This design was run with modified .lib files in place of the original ASAP7 PDK's. Gate delays, capacitances and power were changed (see the excerpt below), so these are not the results of the original ASAP7. The PDK's .lef, .gds and wire RC files are unchanged.

`src/rtl/vga_fb_arbiter.sv`:
```
// vga_fb_arbiter: shares one single-port framebuffer RAM between display reads
// (always win) and a one-entry buffered host write path.
module vga_fb_arbiter #(
   parameter int H_ACTIVE = 640,
   parameter int V_ACTIVE = 480,
   parameter int ADDR_W   = 19,
   parameter int DATA_W   = 3
) (
   input  logic              i_clk,
   input  logic              i_rst_n,
   input  logic              i_disp_req,
   input  logic              i_disp_frame_start,
   output logic              o_disp_valid,
   output logic [DATA_W-1:0] o_disp_data,
   input  logic              i_wr_valid,
   output logic              o_wr_ready,
   input  logic [ADDR_W-1:0] i_wr_addr,
   input  logic [DATA_W-1:0] i_wr_data,
   output logic              o_wr_err,
   output logic              o_ram_en,
   output logic              o_ram_we,
   output logic [ADDR_W-1:0] o_ram_addr,
   output logic [DATA_W-1:0] o_ram_wdata,
   input  logic [DATA_W-1:0] i_ram_rdata
);
   localparam logic [ADDR_W:0]   NPIX = (ADDR_W+1)'(H_ACTIVE * V_ACTIVE);
   localparam logic [ADDR_W-1:0] LAST = ADDR_W'(H_ACTIVE * V_ACTIVE - 1);

   typedef enum logic {EMPTY, FULL} buf_e;
   buf_e              buf_q, buf_d;
   logic [ADDR_W-1:0] da_q, da_d, baddr_q, baddr_d;
   logic [DATA_W-1:0] bdata_q, bdata_d, ddata_q, ddata_d;
   logic              rdy_q, err_q, p1_q, dvalid_q;
   logic              accept, in_range, wr_go;

   assign accept   = i_wr_valid & rdy_q;
   assign in_range = {1'b0, i_wr_addr} < NPIX;
   assign wr_go    = (buf_q == FULL) & ~i_disp_req;

   always_ff @(posedge i_clk)
      buf_q <= !i_rst_n ? EMPTY : buf_d;

   always_comb
      buf_d = (buf_q == EMPTY && accept && in_range) ? FULL : wr_go ? EMPTY : buf_q;

   // RAM port is gated by reset so a buffered write can never land during it
   always_comb begin
      o_ram_en    = i_rst_n & (i_disp_req | (buf_q == FULL));
      o_ram_we    = i_rst_n & wr_go;
      o_ram_addr  = i_disp_req ? da_q : baddr_q;
      o_ram_wdata = bdata_q;
   end

   always_comb begin
      baddr_d = accept ? i_wr_addr : baddr_q;
      bdata_d = accept ? i_wr_data : bdata_q;
      da_d    = i_disp_frame_start ? '0 : !i_disp_req ? da_q : da_q == LAST ? '0 : da_q + 1'b1;
      ddata_d = p1_q ? i_ram_rdata : ddata_q;
   end

   always_ff @(posedge i_clk) begin
      if (!i_rst_n) begin
         da_q     <= '0;
         baddr_q  <= '0;
         bdata_q  <= '0;
         rdy_q    <= 1'b0;
         err_q    <= 1'b0;
         p1_q     <= 1'b0;
         dvalid_q <= 1'b0;
         ddata_q  <= '0;
      end else begin
         da_q     <= da_d;
         baddr_q  <= baddr_d;
         bdata_q  <= bdata_d;
         rdy_q    <= buf_d == EMPTY;
         err_q    <= err_q | (accept & ~in_range);
         p1_q     <= i_disp_req;
         dvalid_q <= p1_q;
         ddata_q  <= ddata_d;
      end
   end

   assign o_wr_ready   = rdy_q;
   assign o_wr_err     = err_q;
   assign o_disp_valid = dvalid_q;
   assign o_disp_data  = ddata_q;
endmodule

```
`config.mk`:
```
export PLATFORM = asap7
export DESIGN_NAME = vga_fb_arbiter
export DESIGN_NICKNAME = d
export VERILOG_FILES = /design/src/rtl/vga_fb_arbiter.sv
export SDC_FILE = /design/constraint.sdc
export NUM_CORES = 1
export LEC_CHECK = 0
export BUFFER_PORTS_ARGS = -buffer_cell BUFx4_ASAP7_75t_R
export CAP_MARGIN = 20
export CORE_MARGIN = 1.2
export CORE_UTILIZATION = 43
export CORNER = WC
export CTS_BUF_LIST = BUFx8_ASAP7_75t_R
export DETAILED_ROUTE_END_ITERATION = 12
export PLACE_DENSITY = 0.69
export RECOVER_POWER = 25
export SLEW_MARGIN = 5
export SYNTH_ARGS = -nofsm -noshare
export SYNTH_HDL_FRONTEND = slang
export SYNTH_SLANG_ARGS = --single-unit
export TNS_END_PERCENT = 20
export WC_NLDM_LIB_FILES = /design/modified/asap7sc7p5t_AO_RVT_SS_nldm_211120.lib /design/modified/asap7sc7p5t_INVBUF_RVT_SS_nldm_220122.lib /design/modified/asap7sc7p5t_OA_RVT_SS_nldm_211120.lib /design/modified/asap7sc7p5t_SIMPLE_RVT_SS_nldm_211120.lib /design/modified/asap7sc7p5t_SEQ_RVT_SS_nldm_220123.lib
```
`constraint.sdc`:
```
# times in ps, capacitances in fF
create_clock -name i_clk -period 890 [get_ports i_clk]
set_clock_uncertainty 5 [all_clocks]
set_input_delay 0 -clock i_clk [delete_from_list [all_inputs] [get_ports i_clk]]
set_output_delay 0 -clock i_clk [all_outputs]
set_load 10 [all_outputs]
```
`asap7_excerpts/config.mk`:
```
# Some lines of asap7/config.mk
# The design's config.mk overrides what is set with ?=.
export DONT_USE_CELLS          = *x1p*_ASAP7* *xp*_ASAP7*
export DONT_USE_CELLS          += SDF* ICG*
export PLACE_DENSITY ?= 0.60
export MIN_ROUTING_LAYER       ?= M2
export MIN_CLK_ROUTING_LAYER   ?= M4
export MAX_ROUTING_LAYER       ?= M7
```
`asap7_excerpts/tech.lef`:
```
# Some lines of asap7/lef/asap7_tech_1x_201209.lef
LAYER M1
  TYPE ROUTING ;
  DIRECTION VERTICAL ;
  PITCH 0.036 ;
  WIDTH 0.018 ;
END M1
LAYER M2
  TYPE ROUTING ;
  DIRECTION HORIZONTAL ;
  WIDTH 0.018 ;
  PITCH 0.045 0.036 ;
END M2
LAYER M3
  TYPE ROUTING ;
  DIRECTION VERTICAL ;
  PITCH 0.036 ;
  WIDTH 0.018 ;
END M3
LAYER M4
  TYPE ROUTING ;
  DIRECTION HORIZONTAL ;
  PITCH 0.048 ;
  WIDTH 0.024 ;
END M4
LAYER M5
  TYPE ROUTING ;
  DIRECTION VERTICAL ;
  PITCH 0.048 ;
  WIDTH 0.024 ;
END M5
LAYER M6
  TYPE ROUTING ;
  DIRECTION HORIZONTAL ;
  PITCH 0.064 ;
  WIDTH 0.032 ;
END M6
LAYER M7
  TYPE ROUTING ;
  DIRECTION VERTICAL ;
  PITCH 0.064 ;
  WIDTH 0.032 ;
  TYPE ROUTING ;
  DIRECTION VERTICAL ;
END M7
# Some lines of asap7/lef/asap7sc7p5t_28_R_1x_220121a.lef
SITE asap7sc7p5t
  CLASS CORE ;
  SIZE 0.054 BY 0.270 ;
END asap7sc7p5t
```
`asap7_excerpts/setRC.tcl`:
```
# Some lines of asap7/setRC.tcl
# Resistance in kohm and capacitance in fF, per um of wire. Final timing uses extracted values instead.
set_layer_rc -layer M2 -resistance 4.62311E-02 -capacitance 1.84542E-01
set_layer_rc -layer M3 -resistance 3.63251E-02 -capacitance 1.53955E-01
set_layer_rc -layer M4 -resistance 2.03083E-02 -capacitance 1.89434E-01
set_layer_rc -layer M5 -resistance 1.93005E-02 -capacitance 1.71593E-01
set_layer_rc -layer M6 -resistance 1.18619E-02 -capacitance 1.76146E-01
set_layer_rc -layer M7 -resistance 1.25311E-02 -capacitance 1.47030E-01
set_wire_rc -signal -resistance 3.23151E-02 -capacitance 1.73323E-01
set_wire_rc -clock -resistance 5.13971E-02 -capacitance 1.44549E-01
```
`asap7_excerpts/modified/cells.lib`:
```
/* modified .lib (not the original values) */
/* An excerpt, not the whole library; the values are the modified ones that the flow read. Cells:
   for some kinds of gate, the type with the most total area after synthesis (run 1). It also covers
   part of the worst setup path after synthesis (run 1). Some of that path's arcs have their delay
   table, with only the index points near the path's slews and loads. Of an arc's conditions, only
   those that set its delay on the path are kept. The other tables are samples, cut to their first
   index points. All files have the units and conditions of the first. Other cells, attributes and
   tables are omitted. */
/* /design/modified/asap7sc7p5t_AO_RVT_SS_nldm_211120.lib (modified) */
library (asap7sc7p5t_AO_RVT_SS_nldm_211120) {
  delay_model : table_lookup;
  capacitive_load_unit (1,ff);
  leakage_power_unit : "1pW";
  time_unit : "1ps";
  voltage_unit : "1V";
  nom_voltage : 0.63;
  lu_table_template (delay_template_7x7_x1) {
    variable_1 : input_net_transition;
    variable_2 : total_output_net_capacitance;
  }
  power_lut_template (power_template_7x7_x1) {
    variable_1 : input_transition_time;
    variable_2 : total_output_net_capacitance;
  }
  cell (AO21x1_ASAP7_75t_R) {
    area : 0.08748;
    leakage_power () {
      value : 3318.79;
    }
    pin (Y) {
      direction : output;
      function : "(A1 * A2) + (B)";
      timing () {
        related_pin : "A1";
        timing_sense : positive_unate;
        timing_type : combinational;
        cell_rise (delay_template_7x7_x1) {
          index_1 ("5, 10, 20");
          index_2 ("0.72, 1.44");
          values ( \
            "39.0033, 47.303", \
            "40.9993, 49.3038", \
            "44.8596, 53.11" \
          );
        }
      }
      internal_power () {
        related_pin : "B";
        when : "(!A1 * !A2)";
        rise_power (power_template_7x7_x1) {
          index_1 ("5, 10, 20");
          index_2 ("0.72, 1.44");
          values ( \
            "0.0800904, 0.0827177", \
            "0.0777704, 0.0804994", \
            "0.073505, 0.0759196" \
          );
        }
      }
    }
    pin (A1) {
      direction : input;
      capacitance : 0.42704;
    }
    pin (A2) {
      direction : input;
      capacitance : 0.438449;
    }
    pin (B) {
      direction : input;
      capacitance : 0.439187;
    }
  }
}
/* /design/modified/asap7sc7p5t_INVBUF_RVT_SS_nldm_220122.lib (modified) */
library (asap7sc7p5t_INVBUF_RVT_SS_nldm_211120) {
  lu_table_template (delay_template_7x7_x1) {
    variable_1 : input_net_transition;
    variable_2 : total_output_net_capacitance;
  }
  cell (BUFx2_ASAP7_75t_R) {
    area : 0.0729;
    leakage_power () {
      value : 3168.31;
    }
    pin (Y) {
      direction : output;
      function : "A";
    }
    pin (A) {
      direction : input;
      capacitance : 0.54702;
    }
  }
  cell (BUFx6f_ASAP7_75t_R) {
    area : 0.1458;
    pin (Y) {
      direction : output;
      function : "A";
      timing () {
        related_pin : "A";
        timing_sense : positive_unate;
        timing_type : combinational;
        cell_fall (delay_template_7x7_x1) {
          index_1 ("40, 80");
          index_2 ("5.76, 11.52");
          values ( \
            "72.7189, 83.1647", \
            "92.0408, 103.11" \
          );
        }
      }
    }
    pin (A) {
      direction : input;
      capacitance : 1.20878;
    }
  }
  cell (INVx1_ASAP7_75t_R) {
    area : 0.04374;
    leakage_power () {
      value : 848.59;
    }
    pin (Y) {
      direction : output;
      function : "!A";
      timing () {
        related_pin : "A";
        timing_sense : negative_unate;
        timing_type : combinational;
        cell_rise (delay_template_7x7_x1) {
          index_1 ("5, 10, 20");
          index_2 ("0.72, 1.44");
          values ( \
            "16.7919, 24.7134", \
            "19.7823, 27.7584", \
            "25.7049, 33.8487" \
          );
        }
      }
    }
    pin (A) {
      direction : input;
      capacitance : 0.54404;
    }
  }
}
/* /design/modified/asap7sc7p5t_OA_RVT_SS_nldm_211120.lib (modified) */
library (asap7sc7p5t_OA_RVT_SS_nldm_211120) {
  lu_table_template (delay_template_7x7_x1) {
    variable_1 : input_net_transition;
    variable_2 : total_output_net_capacitance;
  }
  power_lut_template (power_template_7x7_x1) {
    variable_1 : input_transition_time;
    variable_2 : total_output_net_capacitance;
  }
  cell (OA211x2_ASAP7_75t_R) {
    area : 0.11664;
    leakage_power () {
      value : 2738.56;
    }
    pin (Y) {
      direction : output;
      function : "(A1 * B * C) + (A2 * B * C)";
      timing () {
        related_pin : "A1";
        timing_sense : positive_unate;
        timing_type : combinational;
        cell_rise (delay_template_7x7_x1) {
          index_1 ("5, 10");
          index_2 ("1.44, 2.88");
          values ( \
            "59.3992, 69.6427", \
            "61.5776, 71.7959" \
          );
        }
      }
      internal_power () {
        related_pin : "C";
        when : "(!A1 * A2 * B)";
        rise_power (power_template_7x7_x1) {
          index_1 ("5, 10");
          index_2 ("1.44, 2.88");
          values ( \
            "0.0850804, 0.08731", \
            "0.0846803, 0.0869164" \
          );
        }
      }
    }
    pin (A1) {
      direction : input;
      capacitance : 0.502295;
    }
    pin (A2) {
      direction : input;
      capacitance : 0.534357;
    }
    pin (B) {
      direction : input;
      capacitance : 0.405086;
    }
    pin (C) {
      direction : input;
      capacitance : 0.416423;
    }
  }
}
/* /design/modified/asap7sc7p5t_SIMPLE_RVT_SS_nldm_211120.lib (modified) */
library (asap7sc7p5t_SIMPLE_RVT_SS_nldm_211120) {
  lu_table_template (delay_template_7x7_x1) {
    variable_1 : input_net_transition;
    variable_2 : total_output_net_capacitance;
  }
  cell (AND2x2_ASAP7_75t_R) {
    area : 0.08748;
    leakage_power () {
      value : 2484.31;
    }
    pin (Y) {
      direction : output;
      function : "(A * B)";
    }
    pin (A) {
      direction : input;
      capacitance : 0.384847;
    }
    pin (B) {
      direction : input;
      capacitance : 0.421734;
    }
  }
  cell (AND2x4_ASAP7_75t_R) {
    area : 0.1458;
    pin (Y) {
      direction : output;
      function : "(A * B)";
      timing () {
        related_pin : "B";
        timing_sense : positive_unate;
        timing_type : combinational;
        cell_rise (delay_template_7x7_x1) {
          index_1 ("20, 40, 80");
          index_2 ("2.88, 5.76, 11.52");
          values ( \
            "39.3175, 46.2661, 58.6286", \
            "46.9569, 53.892, 66.242", \
            "57.8682, 65.007, 77.5773" \
          );
        }
      }
    }
    pin (A) {
      direction : input;
      capacitance : 0.819419;
    }
    pin (B) {
      direction : input;
      capacitance : 0.786791;
    }
  }
  cell (NAND2x1_ASAP7_75t_R) {
    area : 0.08748;
    leakage_power () {
      value : 1601.24;
    }
    pin (Y) {
      direction : output;
      function : "(!A) + (!B)";
      timing () {
        related_pin : "A";
        timing_sense : negative_unate;
        timing_type : combinational;
        cell_rise (delay_template_7x7_x1) {
          index_1 ("5, 10, 20");
          index_2 ("0.72, 1.44, 2.88");
          values ( \
            "19.1722, 25.2514, 37.1537", \
            "21.2781, 27.4095, 39.3612", \
            "25.8092, 31.9034, 43.8555" \
          );
        }
      }
    }
    pin (A) {
      direction : input;
      capacitance : 0.998891;
    }
    pin (B) {
      direction : input;
      capacitance : 0.9984;
    }
  }
  cell (NOR2x1_ASAP7_75t_R) {
    area : 0.08748;
    leakage_power () {
      value : 1690.66;
    }
    pin (Y) {
      direction : output;
      function : "(!A * !B)";
      timing () {
        related_pin : "A";
        timing_sense : negative_unate;
        timing_type : combinational;
        cell_rise (delay_template_7x7_x1) {
          index_1 ("5, 10, 20");
          index_2 ("0.72, 1.44");
          values ( \
            "13.9447, 18.5948", \
            "15.5768, 20.2614", \
            "18.4022, 23.1218" \
          );
        }
      }
    }
    pin (A) {
      direction : input;
      capacitance : 0.893195;
    }
    pin (B) {
      direction : input;
      capacitance : 0.907871;
    }
  }
  cell (OR3x1_ASAP7_75t_R) {
    area : 0.08748;
    pin (Y) {
      direction : output;
      function : "(A) + (B) + (C)";
      timing () {
        related_pin : "B";
        timing_sense : positive_unate;
        timing_type : combinational;
        cell_fall (delay_template_7x7_x1) {
          index_1 ("10, 20, 40");
          index_2 ("0.72, 1.44");
          values ( \
            "60.4895, 68.1545", \
            "63.411, 71.0838", \
            "69.4608, 77.1539" \
          );
        }
      }
    }
    pin (A) {
      direction : input;
      capacitance : 0.472294;
    }
    pin (B) {
      direction : input;
      capacitance : 0.439377;
    }
    pin (C) {
      direction : input;
      capacitance : 0.439825;
    }
  }
  cell (OR4x1_ASAP7_75t_R) {
    area : 0.10206;
    leakage_power () {
      value : 1859.31;
    }
    pin (Y) {
      direction : output;
      function : "(A) + (B) + (C) + (D)";
    }
    pin (A) {
      direction : input;
      capacitance : 0.47643;
    }
    pin (B) {
      direction : input;
      capacitance : 0.438497;
    }
    pin (C) {
      direction : input;
      capacitance : 0.435034;
    }
    pin (D) {
      direction : input;
      capacitance : 0.451454;
    }
  }
  cell (XOR2x2_ASAP7_75t_R) {
    area : 0.16038;
    leakage_power () {
      value : 4081.5;
    }
    pin (Y) {
      direction : output;
      function : "(A * !B) + (!A * B)";
      timing () {
        related_pin : "B";
        timing_sense : negative_unate;
        timing_type : combinational;
        when : "A";
        cell_rise (delay_template_7x7_x1) {
          index_1 ("20, 40, 80");
          index_2 ("1.44, 2.88");
          values ( \
            "66.6146, 74.0935", \
            "74.9166, 82.3749", \
            "87.2975, 94.737" \
          );
        }
      }
    }
    pin (A) {
      direction : input;
      capacitance : 0.89809;
    }
    pin (B) {
      direction : input;
      capacitance : 0.955225;
    }
  }
}
/* /design/modified/asap7sc7p5t_SEQ_RVT_SS_nldm_220123.lib (modified) */
library (asap7sc7p5t_SEQ_RVT_SS_nldm_220123) {
  lu_table_template (delay_template_7x7) {
    variable_1 : input_net_transition;
    variable_2 : total_output_net_capacitance;
  }
  power_lut_template (passive_power_template_7x1) {
    variable_1 : input_transition_time;
  }
  cell (DFFHQNx1_ASAP7_75t_R) {
    area : 0.2916;
    leakage_power () {
      value : 5698.31;
    }
    pin (QN) {
      direction : output;
      function : "IQN";
      timing () {
        related_pin : "CLK";
        timing_sense : non_unate;
        timing_type : rising_edge;
        cell_fall (delay_template_7x7) {
          index_1 ("5, 10");
          index_2 ("2.88, 5.76");
          values ( \
            "129.171, 156.398", \
            "131.776, 159.01" \
          );
        }
      }
    }
    pin (CLK) {
      direction : input;
      capacitance : 0.513634;
      internal_power () {
        when : "(!D * !QN)";
        fall_power (passive_power_template_7x1) {
          index_1 ("5, 10, 20");
          values ( \
            "0.279807, 0.278503, 0.275963" \
          );
        }
      }
    }
    pin (D) {
      direction : input;
      capacitance : 0.603435;
    }
    ff (IQN,IQNN) {
      clocked_on : "CLK";
      next_state : "!D";
    }
  }
}
```
# results with the modified .lib
* Use of the excerpt's cells after synthesis (run 1)
Instances and area:
- DFFHQNx1 | number 49, area 14.288 sq um
- OA211x2 | number 27, area 3.149 sq um
- AO21x1 | number 25, area 2.187 sq um
- NAND2x1 | number 24, area 2.100 sq um
- INVx1 | number 39, area 1.706 sq um
- BUFx2 | number 14, area 1.021 sq um
- AND2x2 | number 11, area 0.962 sq um
- XOR2x2 | number 5, area 0.802 sq um
- OR4x1 | number 7, area 0.714 sq um
- OR3x1 | number 6, area 0.525 sq um
- NOR2x1 | number 5, area 0.437 sq um
- AND2x4 | number 2, area 0.292 sq um
- BUFx6f | number 2, area 0.292 sq um
- types not in the excerpt (10) | number 59, area 6.051 sq um
- all cells | number 275, area 34.525 sq um

* Worst setup path after synthesis (run 1), arc by arc
No wires, ideal clock.
Start of the path: path type register to register, clock arrival at the launching flip-flop 0.0 ps
Arcs:
- DFFHQNx1 | timing arc CLK -> QN, edges rise -> fall, input transition 0.0 ps, load 3.23 fF, arc delay 129.9 ps, arrival at the output 129.9 ps
- OR4x1 | timing arc B -> Y, edges fall -> fall, input transition 83.2 ps, load 0.45 fF, arc delay 91.9 ps, arrival at the output 221.7 ps
- OR4x2 | timing arc D -> Y, edges fall -> fall, input transition 29.4 ps, load 3.73 fF, arc delay 119.1 ps, arrival at the output 340.8 ps
- BUFx6f | timing arc A -> Y, edges fall -> fall, input transition 57.7 ps, load 7.42 fF, arc delay 84.3 ps, arrival at the output 425.1 ps
- OR3x1 | timing arc B -> Y, edges fall -> fall, input transition 39.5 ps, load 1.38 fF, arc delay 76.4 ps, arrival at the output 501.5 ps
- XOR2x2 | timing arc B -> Y, edges fall -> rise, input transition 38.2 ps, load 0.79 fF, arc delay 70.8 ps, arrival at the output 572.3 ps
- AND2x4 | timing arc B -> Y, edges rise -> rise, input transition 21.1 ps, load 0.60 fF, arc delay 34.2 ps, arrival at the output 606.5 ps
At the end point: arrival time 606.5 ps, data required time 844.0 ps, path slack 237.4 ps

# results with the modified .lib
==> results by group, run 1 <==
Status
  • Status: complete, but fails checks
  • Failing checks: slew limit

Power
  • Power, Total: 0.0929 mW
  • Maximum vdd drop: roughly 700 uV
  • PD cells: 2120 nW/um2
  • Pleak: approximately 900 nW

Floorplan
  • Cell row count: 32
  • Die X: 11.4 um
  • Ports: 60
  • Area of the die: around 130 um2
  • Core region area: between 70 and 80 um2
  • Initial Utilization: 0.448
  • Die H: around 11 um

CTS
  • # H-tree levels: 2
  • TritonCTS Buffers: 5
  • Clock buffer depth: 2
  • CTS tree: done
  • Clk root buf: BUFx8
  • Clk sink count: 49
  • Clock Latency Late Sink: ~140 ps
  • Reg clk slew, reported paths: 52 ps
  • CTS resizes: 0

Yosys
  • Xor/xnor cell area share of the yosys netlist: 0.0372
  • Sequential fraction of the synthesis area: 0.414
  • Adder-Cell Fraction of Synth Area: 0
  • Largest family of logic cells by synthesized area: compound AO/OA/AOI/OAI gates
  • Synth area leader: DFFHQNx1
  • Unique masters post-synth: 23
  • Area fraction in compound gates after synthesis: 0.255
  • Mapped Area: between 30 and 40 um2
  • Post-Synthesis Cells: between 200 and 300
  • Post-Synthesis Mean Instance Area: 0.126 um2
  • Ys Warns: 1
  • Yosys reg bits: slightly below 50
  • Area share of the largest cell type after synthesis: 0.414
  • Simple-gate share of the synthesized area: 0.203
  • Synth top area cells: DFFHQNx1 (41%), OA211x2 (9.1%), OA21x2 (8.3%)
  • Mapped Nets: roughly 310

Critical path
  • Worst setup SP type: register
  • Setup crit start: o_wr_ready$_SDFF_PN0_
  • Worst R2R Start: o_wr_ready$_SDFF_PN0_
  • Worst R2R Setup Slack: 196 ps
  • Critical Path Max Stage Delay: between 200 and 250 ps
  • Critical Path RT: 885 ps
  • End of the critical path: o_wr_ready
  • CP endpoint kind: output pin
  • Worst R2R End: baddr_q[7]$_SDFFE_PN0P_
  • Slowest-stage cell, CP: BUFx4
  • Critical path cell sequence: INVx1 -> BUFx4
  • Worst-path maximum fanout: 25
  • Worst R2R Path Depth: 4
  • CP arrival: 701 ps
  • Critical setup path kind: register to output pin

Placed design
  • HPWL Detailed: slightly below 500 um
  • Port buffer count: slightly below 60
  • DP Area: approximately 41 um2
  • Final RePlAce weighted congestion: a little over 0.5

Cells and area
  • FF/Latch Area: roughly 14 um2
  • Number of fill cells: roughly 410
  • Area taken by multi-input logic gates: between 15 and 20 um2
  • Area growth syn-to-layout: 27.1%
  • Fin util: 0.570
  • Design area: between 40 and 50 um2
  • Share of cells above drive strength 1: 0.520
  • Antenna fix cells: 0
  • Net total in the final layout: about 380

Route
  • Final ANT Viol Nets: 0
  • Residual DRC count: 0
  • Via density: between 6 and 7
  • 1st-iter DRT viols: 67
  • Drt wl/cell: 1.62 um
  • Routed M3 length: roughly 320 um
  • Via Count: about 2,600
  • Drt first pass iters: 3
  • Drt total wl: a little under 700 um
  • M4 WL: ~75 um
  • M2 wire length: between 200 and 300 um

Timing
  • # setup viols final: 0
  • Final period util: 0.793
  • Hold_ws: between 10 and 15 ps
  • Worst slew pin tran: ~400 ps
  • Max Freq: about 1400 MHz
  • Slew Limit Fails: 54
  • RSZ-0062 raised after global routing: no
  • Minimum clock period: 706 ps
  • Setup Total Neg Slack: 0 ps
  • Final Hold Vio Count: 0
  • Max transition margin: -0.224

Global route
  • First-pass GRT wire length: 1150 um
  • Pin count of the biggest net entering global routing: 32
  • Vias in the first global route: roughly 2,500
  • Total grt overflow: 0
  • Total Routing Usage GR: 0.0677

Min path
  • Hold Path Class: primary input to register

Run
  • Max cap viols: 0
synth_stat cells, drive strengths merged:
library cell,number
AND2,13
AO21,25
INV,40
XNOR2,3
BUF,17
OA21,28
OR5,1
NAND2,24
OA211,27
AND3,9
DFFHQN,49
AO22,1
OAI21,4
OR2,8
OR3,6
OR4,10
NOR2,5
XOR2,5
final cells by class:
class                           count  share of cell area
Sequential cell                    49               0.326
Clock inverter                      3             0.00432
Timing Repair Buffer               88               0.179
Clock buffer                        5              0.0199
Inverter                           40              0.0399
Multi-Input combinational cell    169               0.389
Tap cell                           64              0.0425
layer usage:
metal  track usage  vias to the layer above  part of all wire
M2           0.150                     1353              0.39
M4          0.0340                       28              0.11
M3           0.131                      130              0.46
M1               -                     1074                 -
M5          0.0158                        0             0.029
M7               0                        -                 0
M6               0                        0                 0
through the flow:
stage,setup WS [ps],instances
floorplan,237,275
global placement,235,383
detailed placement,233,383
CTS,223,418
global route,146,418
finish,184,418
sequential cells by signal, indices dropped and copies added (netlist names):
signal        cells
baddr_q          19
da_q             19
o_disp_data       3
o_ram_wdata       3
buf_q             1
o_disp_valid      1
o_wr_err          1
o_wr_ready        1
p1_q              1
cells by family (layout without fill, tap and decap cells):
family,after synthesis,in the layout
buffers and inverters,57,136
DFF,49,49
xor gates and xnor gates,8,8
AOI/OAI and AO/OA,85,85
and+or+nand+nor,76,76
worst max-delay path, delay by kind of cell, from the launching register on:
family	cells	cell delay (ps)
flip-flops	1	118
buffers and inverters	2	439
cell usage in the layout, fill, tap and decap left out, types with 4 or more instances in the layout:
cell      instances
DFFHQNx1         49
BUFx4            49
INVx1            40
BUFx2            39
OA21x2           28
OA211x2          27
AO21x1           25
NAND2x1          24
AND2x2           11
AND3x1            9
OR2x2             8
OR4x1             7
OR3x1             6
NOR2x1            5
XOR2x2            5
BUFx8             5
OAI21x1           4
worst min path at each step:
stage / start / endpoint / cells past startpoint
CTS: i_wr_data[1] / o_ram_wdata[1]$_SDFFE_PN0P_ / 3
floorplan: i_rst_n / o_wr_err$_SDFF_PN0_ / 2
finish: i_wr_addr[11] / baddr_q[11]$_SDFFE_PN0P_ / 3
global placement: i_wr_data[1] / o_ram_wdata[1]$_SDFFE_PN0P_ / 2
detailed placement: i_wr_data[2] / o_ram_wdata[2]$_SDFFE_PN0P_ / 2
global route: i_wr_addr[11] / baddr_q[11]$_SDFFE_PN0P_ / 3
what timing repair did:
| action | CTS | global route |
|---|---|---|
| hold buffers | 27 | 0 |
| endpoints found under the hold margin | 42 | 0 |
| setup buffers | 0 | 0 |
| setup endpoints to repair | 0 | 0 |
power breakdown:
part	switching (mW)	internal [mW]	leakage [nW]	total [mW]
sequential	0.000710	0.0333	236	0.0342
combinational	0.0158	0.0103	612	0.0267
clock	0.0183	0.0135	30.7	0.0319
total	0.0349	0.0571	878	0.0929
Note: power is estimated with default switching activity, not from simulation.
==> run 2: changes to the inputs <==
ABC_AREA = 1   (was not set)
PLACE_DENSITY = 0.68   (was 0.69)
clock period = 695 ps   (was 890 ps; I/O delays follow)
# results with the modified .lib
==> run 2 against run 1 <==
  * The flow now finishes without violations
  * Hold slack got worse by 2.6 ps
  * Final area rose by 10%
  * Clock-buffer cell count did not move
  * Global-route usage barely moved
  * Sequential share of layout area fell by 3.0 points
  * Non-clock buffer count rose by 4
  * Utilization fell by 0.70 points
  * Worst setup slack got worse by 120 ps
  * Sequential power rose by 30%
  * Critical path type unchanged
  * Largest power group unchanged
  * Highest routed layer unchanged
==> results by group, run 2 <==
Status
  • Status: completed

Critical path
  • Setup crit start: da_q[11]$_SDFFE_PP0P_
  • Worst R2R Setup Slack: 145 ps (-51 ps)
  • Worst-path maximum fanout: 4 (-84%)
  • CP arrival: 624 ps (-77 ps)
  • Worst R2R Path Depth: 6 (+2)
  • Critical setup path kind: register to output pin
  • Critical Path Max Stage Delay: 161 ps (-84 ps)
  • Total number of cells along the worst setup path: 3 (+1)
  • End of the critical path: o_ram_addr[11]
  • Crit-path leading delay family: buffers and inverters
  • Worst setup SP type: register
  • Critical Path RT: 690 ps (-195 ps)
  • Critical path cell sequence: INVx1 -> AO21x1 -> BUFx4
  • Buffers plus inverters on the worst setup path: 2 (unchanged)
  • Worst R2R End: da_q[13]$_SDFFE_PP0P_
  • Worst R2R Start: da_q[0]$_SDFFE_PP0P_
  • CP endpoint kind: output pin
  • Slowest-stage cell, CP: DFFHQNx1

Global route
  • Total grt overflow: 0 (unchanged)
  • First-pass GRT wire length: 1240 um (+8.2%)
  • Pin count of the biggest net entering global routing: 31 (-3.1%)
  • Total Routing Usage GR: 0.0680 (+0.000214)
  • Vias in the first global route: 2,776 (+11%)

CTS
  • Clk root buf: BUFx8
  • Clk sink count: 49 (unchanged)
  • Clock Latency Late Sink: 140 ps (about the same)
  • Post-CTS repair timing setup buffer count: 0 (unchanged)
  • Clock buffer depth: 2 (unchanged)
  • # H-tree levels: 2 (unchanged)
  • Reg clk slew, reported paths: 51 ps (about the same)
  • TritonCTS Buffers: 5 (unchanged)
  • CTS tree: done

Floorplan
  • Area of the die: 140 um2 (+8.2%)
  • Ports: 60 (unchanged)
  • Cell row count: 34 (+6.3%)
  • Die H: 11.8 um (+4.0%)
  • Initial Utilization: 0.445 (-0.00357)
  • Core region area: 85.8 um2 (+11%)
  • Die X: 11.8 um (+4.0%)

Cells and area
  • Most frequent cells in the layout: NOR2x1 (60), INVx1 (58), BUFx4 (56)
  • Fin util: 0.563 (-0.00700)
  • Antenna fix cells: 0 (unchanged)
  • Area growth syn-to-layout: 26.6%
  • Design area: 48.3 um2 (+10%)
  • Commonest non-fill, non-tap cell in the layout: NOR2x1
  • Largest registers: baddr_q: 19 flops, da_q: 19 flops
  • Share of cells above drive strength 1: 0.352 (-0.167)
  • Net total in the final layout: 432 (+13%)

Route
  • Final ANT Viol Nets: 0 (unchanged)
  • Routed M3 length: 345 um (+9.5%)
  • Via Count: 2,789 (+7.9%)
  • M2 wire length: 304 um (+14%)
  • Via density: 5.92 (-4.2%)
  • Drt total wl: 746 um (+9.9%)
  • M4 WL: 60 um (-20%)
  • 1st-iter DRT viols: 61 (-9.0%)
  • Drt first pass iters: 2 (-1)
  • Drt wl/cell: 1.58 um (-2.5%)
  • Residual DRC count: 0 (unchanged)

Yosys
  • Post-Synthesis Mean Instance Area: 0.120 um2 (-4.1%)
  • Mapped Area: 38.2 um2 (+11%)
  • Top-count cell post-synth: NOR2x1
  • Synth area leader: DFFHQNx1
  • Sequential fraction of the synthesis area: 0.374 (-0.0394)
  • Synth top area cells: DFFHQNx1 (37%), NOR2x1 (14%), OA211x2 (7.0%)
  • Mapped Nets: 347 (+14%)
  • Post-Synthesis Cells: 317 (+15%)
  • Post-synth top cells: NOR2x1 (60), INVx1 (56), DFFHQNx1 (49), OA211x2 (23), AO21x1 (21)
  • Area share of the largest cell type after synthesis: 0.374 (-0.0394)
  • Yosys reg bits: 49 (unchanged)
  • Unique masters post-synth: 25 (+8.7%)
  • Post-synth ARST share: 0 (unchanged)
  • Ys flop type: DFFHQNx1
  • Ys Warns: 1 (unchanged)

Timing
  • # setup viols final: 0 (unchanged)
  • Slew Limit Fails: 0 (-100%)
  • Max Freq: 1590 MHz
  • Worst slew pin tran: 286 ps (-106 ps)
  • Max transition margin: 0.107 (+0.332)
  • Minimum clock period: 629 ps
  • RSZ-0062 raised after global routing: no
  • Setup Total Neg Slack: 0 ps (unchanged)
  • Final period util: 0.905
  • Final Hold Vio Count: 0 (unchanged)

Run
  • Max cap viols: 0 (unchanged)

Min path
  • Hold Path Class: primary input to register
  • Hold_sp: i_wr_addr[12]
  • Hold-critical path depth: 3 (unchanged)

Placed design
  • DP Area: 45.3 um2 (+10%)
  • Port buffer count: 59 (unchanged)
  • Final RePlAce weighted congestion: 0.572 (+10%)
  • HPWL Detailed: 578 um (+20%)

Power
  • Pleak: 958 nW (+9.0%)
  • PD cells: 2380 nW/um2 (+12%)
  • Maximum vdd drop: 1420 uV (+100%)
[run 2: cell types whose count changed after synthesis, moves of 7 or more]
| cell | change |
|---|---|
| NOR2x1 | +55 |
| OA21x2 | -18 |
| INVx1 | +17 |
| OR3x1 | +14 |
| NOR3x1 | +9 |
| AND2x2 | -8 |
| OR2x2 | -8 |
| NAND2x1 | -7 |
| OR4x1 | -7 |
[run 2: repair_timing]
action                                  4_1_cts  5_1_grt
resized for setup                             0        0
endpoints found under the setup margin        0        0
hold endpoints to repair                     36        0
hold buffers                                 29        0
[run 2: metrics by stage]
step	setup WS (ps)	instances	hold WS (ps)	power, mW
final	66.1	471	9.27	0.115
after global routing	44.9	471	4.04	0.119
after CTS	61.7	471	4.02	0.116
after detailed placement	151	434	109	0.0729
after global placement	158	434	108	0.0727
after floorplan	221	317	17.8	0.0654
[run 2: worst min path at each step]
stage	slack, ps	to
after floorplan	18	o_disp_valid$_SDFF_PN0_
after global placement	108	p1_q$_SDFF_PN0_
after detailed placement	109	p1_q$_SDFF_PN0_
after CTS	4	baddr_q[12]$_SDFFE_PN0P_
after global routing	4	baddr_q[12]$_SDFFE_PN0P_
final	9	baddr_q[12]$_SDFFE_PN0P_
[run 2: layout make-up]
type / instances / area [um2]
fillers: 496 / 37.5
multi-input cells: 195 / 19.9
clock buffers: 5 / 0.875
clock inverters: 3 / 0.248
flip-flops and latches: 49 / 14.3
inverters: 59 / 2.61
repair buffers: 92 / 8.35
well taps: 68 / 1.98
[run 2: logic make-up after synthesis]
logic type | share of synthesized area
AND/OR/NAND/NOR | 0.349
buffers and inverters | 0.0997
AO/OA/AOI/OAI | 0.173
flip-flops | 0.374
XOR/XNOR | 0.00420
[run 2: report_power, final]
part	internal, mW	switching [mW]	total, mW
sequential	0.0427	0.00158	0.0445
clock	0.0179	0.0239	0.0418
combinational	0.0106	0.0171	0.0284
[run 2: tightest hold or removal path, stage by stage]
cell,delay [ps]
BUFx4,53
OR3x1,41
OA211x2,57
[run 2: routing by layer]
metal,share of wire,GRT usage,vias to the layer above
M7,0,0,-
M6,0,0,0
M5,0.047,0.0227,0
M4,0.080,0.0292,33
M3,0.46,0.134,128
M2,0.41,0.147,1445
M1,-,-,1183
==> run 3: changes to the inputs <==
RECOVER_POWER = not set   (was 25)
# results with the modified .lib
==> run 3 against run 2 <==
  * Die area unchanged
  * Non-clock buffer count did not move
  * Register-to-register slack improved by 27 ps
  * Largest cell class unchanged
==> results by group, run 3 (synthesis results as in run 2) <==
Status
  • Status: completed

Cells and area
  • Area growth syn-to-layout: 27.2%
  • Number of fill cells: 489 (-1.4%)
  • Antenna fix cells: 0 (unchanged)
  • Net total in the final layout: 432 (unchanged)
  • Most frequent cells in the layout: NOR2x1 (60), BUFx4 (59), INVx1 (56)
  • Share of cells above drive strength 1: 0.360 (+0.00744)
  • Fin util: 0.566 (+0.00289)
  • Largest registers: baddr_q: 19 flops, da_q: 19 flops
  • Commonest non-fill, non-tap cell in the layout: NOR2x1

CTS
  • Clock Latency Late Sink: 141 ps (about the same)
  • Clock buffer depth: 2 (unchanged)
  • Clk root buf: BUFx8
  • Clk sink count: 49 (unchanged)
  • # H-tree levels: 2 (unchanged)
  • TritonCTS Buffers: 5 (unchanged)
  • CTS tree: done
  • Reg clk slew, reported paths: 52 ps (about the same)
  • CTS resizes: 0 (unchanged)

Floorplan
  • Area of the die: 140 um2 (unchanged)
  • Die X: 11.8 um (unchanged)
  • Initial Utilization: 0.445 (unchanged)
  • Core region area: 85.8 um2 (unchanged)
  • Die H: 11.8 um (unchanged)
  • Cell row count: 34 (unchanged)
  • Ports: 60 (unchanged)

Timing
  • Minimum clock period: 629 ps (+0.369 ps)
  • Setup Total Neg Slack: 0 ps (unchanged)
  • Slew Limit Fails: 0 (unchanged)
  • RSZ-0062 raised after global routing: no
  • Final period util: 0.905 (about the same)
  • Worst slew pin tran: 230 ps (-55.2 ps)
  • Max Freq: 1590 MHz (about the same)
  • Max transition margin: 0.280 (+0.173)
  • # setup viols final: 0 (unchanged)
  • Final Hold Vio Count: 0 (unchanged)

Route
  • 1st-iter DRT viols: 63 (+3.3%)
  • M4 WL: 64 um (+6.7%)
  • Drt total wl: 746 um (unchanged)
  • Drt wl/cell: 1.58 um (unchanged)
  • Residual DRC count: 0 (unchanged)
  • Via density: 5.91 (-0.25%)
  • Via Count: 2,782 (-0.25%)
  • Final ANT Viol Nets: 0 (unchanged)
  • Drt first pass iters: 2 (unchanged)
  • M2 wire length: 302 um (-0.66%)
  • Routed M3 length: 343 um (-0.58%)

Run
  • Max cap viols: 0 (unchanged)

Critical path
  • CP arrival: 624 ps (about the same)
  • Worst R2R Path Depth: 3 (-3)
  • Critical Path Max Stage Delay: 161 ps (about the same)
  • Worst R2R End: baddr_q[9]$_SDFFE_PN0P_
  • Worst R2R Start: o_wr_ready$_SDFF_PN0_
  • CP endpoint kind: output pin
  • Slowest-stage cell, CP: DFFHQNx1
  • Critical path cell sequence: INVx1 -> AO21x1 -> BUFx4
  • Worst-path maximum fanout: 4 (unchanged)
  • Worst R2R Setup Slack: 172 ps (+27 ps)
  • Critical setup path kind: register to output pin
  • Worst setup SP type: register
  • Critical Path RT: 690 ps (about the same)

Placed design
  • Final RePlAce weighted congestion: 0.572 (unchanged)
  • Port buffer count: 59 (unchanged)
  • HPWL Detailed: 578 um (unchanged)

Power
  • PD cells: 2370 nW/um2 (-0.35%)
  • Pleak: 966 nW (+0.92%)
  • Maximum vdd drop: 1310 uV (-7.6%)
  • Power, Total: 0.115 mW (+0.16%)

Global route
  • Total Routing Usage GR: 0.0680 (unchanged)
  • First-pass GRT wire length: 1240 um (unchanged)
  • Pin count of the biggest net entering global routing: 31 (unchanged)
  • Vias in the first global route: 2,776 (unchanged)
  • Total grt overflow: 0 (unchanged)

Min path
  • Hold EP: baddr_q[12]$_SDFFE_PN0P_
  • Hold Path Class: primary input to register
  • Hold-critical path depth: 3 (unchanged)
  • Hold_sp: i_wr_addr[12]
## run 3: cell types whose count changed in the layout (fill, tap and decap cells not counted)
cell | before | now
INVx2 | 0 | 2
BUFx4 | 56 | 59
INVx1 | 58 | 56
BUFx2 | 35 | 32
NAND3x1 | 6 | 5
NAND3x2 | 1 | 2
## run 3: what timing repair did
action,in CTS,in global routing
hold endpoints to repair,36,0
hold buffers,29,0
setup buffers,0,0
## run 3: final cells by class
class	count	area, um2	area share
Clock inverter	3	0.248	0.00511
Sequential cell	49	14.3	0.294
Multi-Input combinational cell	195	20.1	0.413
Timing Repair Buffer	92	8.44	0.174
Tap cell	68	1.98	0.0409
Clock buffer	5	0.875	0.0180
Inverter	59	2.64	0.0544
## run 3: power by group
part / switching [mW] / internal [mW]
clock: 0.0239 / 0.0179
combinational: 0.0171 / 0.0107
sequential: 0.00159 / 0.0427
## run 3: worst max path at each step
stage                                startpoint                     to  cells past startpoint
final                     da_q[11]$_SDFFE_PP0P_         o_ram_addr[11]                      3
after CTS                 da_q[11]$_SDFFE_PP0P_         o_ram_addr[11]                      3
after global placement                  i_rst_n   da_q[5]$_SDFFE_PP0P_                      6
after floorplan            da_q[0]$_SDFFE_PP0P_  da_q[12]$_SDFFE_PP0P_                      6
after global routing      da_q[11]$_SDFFE_PP0P_         o_ram_addr[11]                      3
after detailed placement                i_rst_n   da_q[5]$_SDFFE_PP0P_                      6
## run 3: critical path, delay by kind of cell (launching register included)
kind                   cells  cell delay (ps)
buffers and inverters      2              233
DFF                        1              161
AOI/OAI and AO/OA          1               89
## run 3: through the flow
stage	instances	setup slack (ps)	hold WS (ps)	cell area (um2)
floorplan	317	221	17.8	38.2
global placement	434	158	108	45.3
detailed placement	434	151	109	45.3
CTS	471	61.7	4.02	48.5
global route	471	44.9	4.04	48.5
finish	471	65.8	9.38	48.5
## run 3: routing by layer
| metal | up-vias | global-route usage | part of all wire |
|---|---|---|---|
| M6 | 0 | 0 | 0 |
| M5 | 0 | 0.0227 | 0.048 |
| M4 | 33 | 0.0292 | 0.086 |
| M2 | 1435 | 0.147 | 0.40 |
| M7 | - | 0 | 0 |
| M3 | 132 | 0.134 | 0.46 |
| M1 | 1182 | - | - |
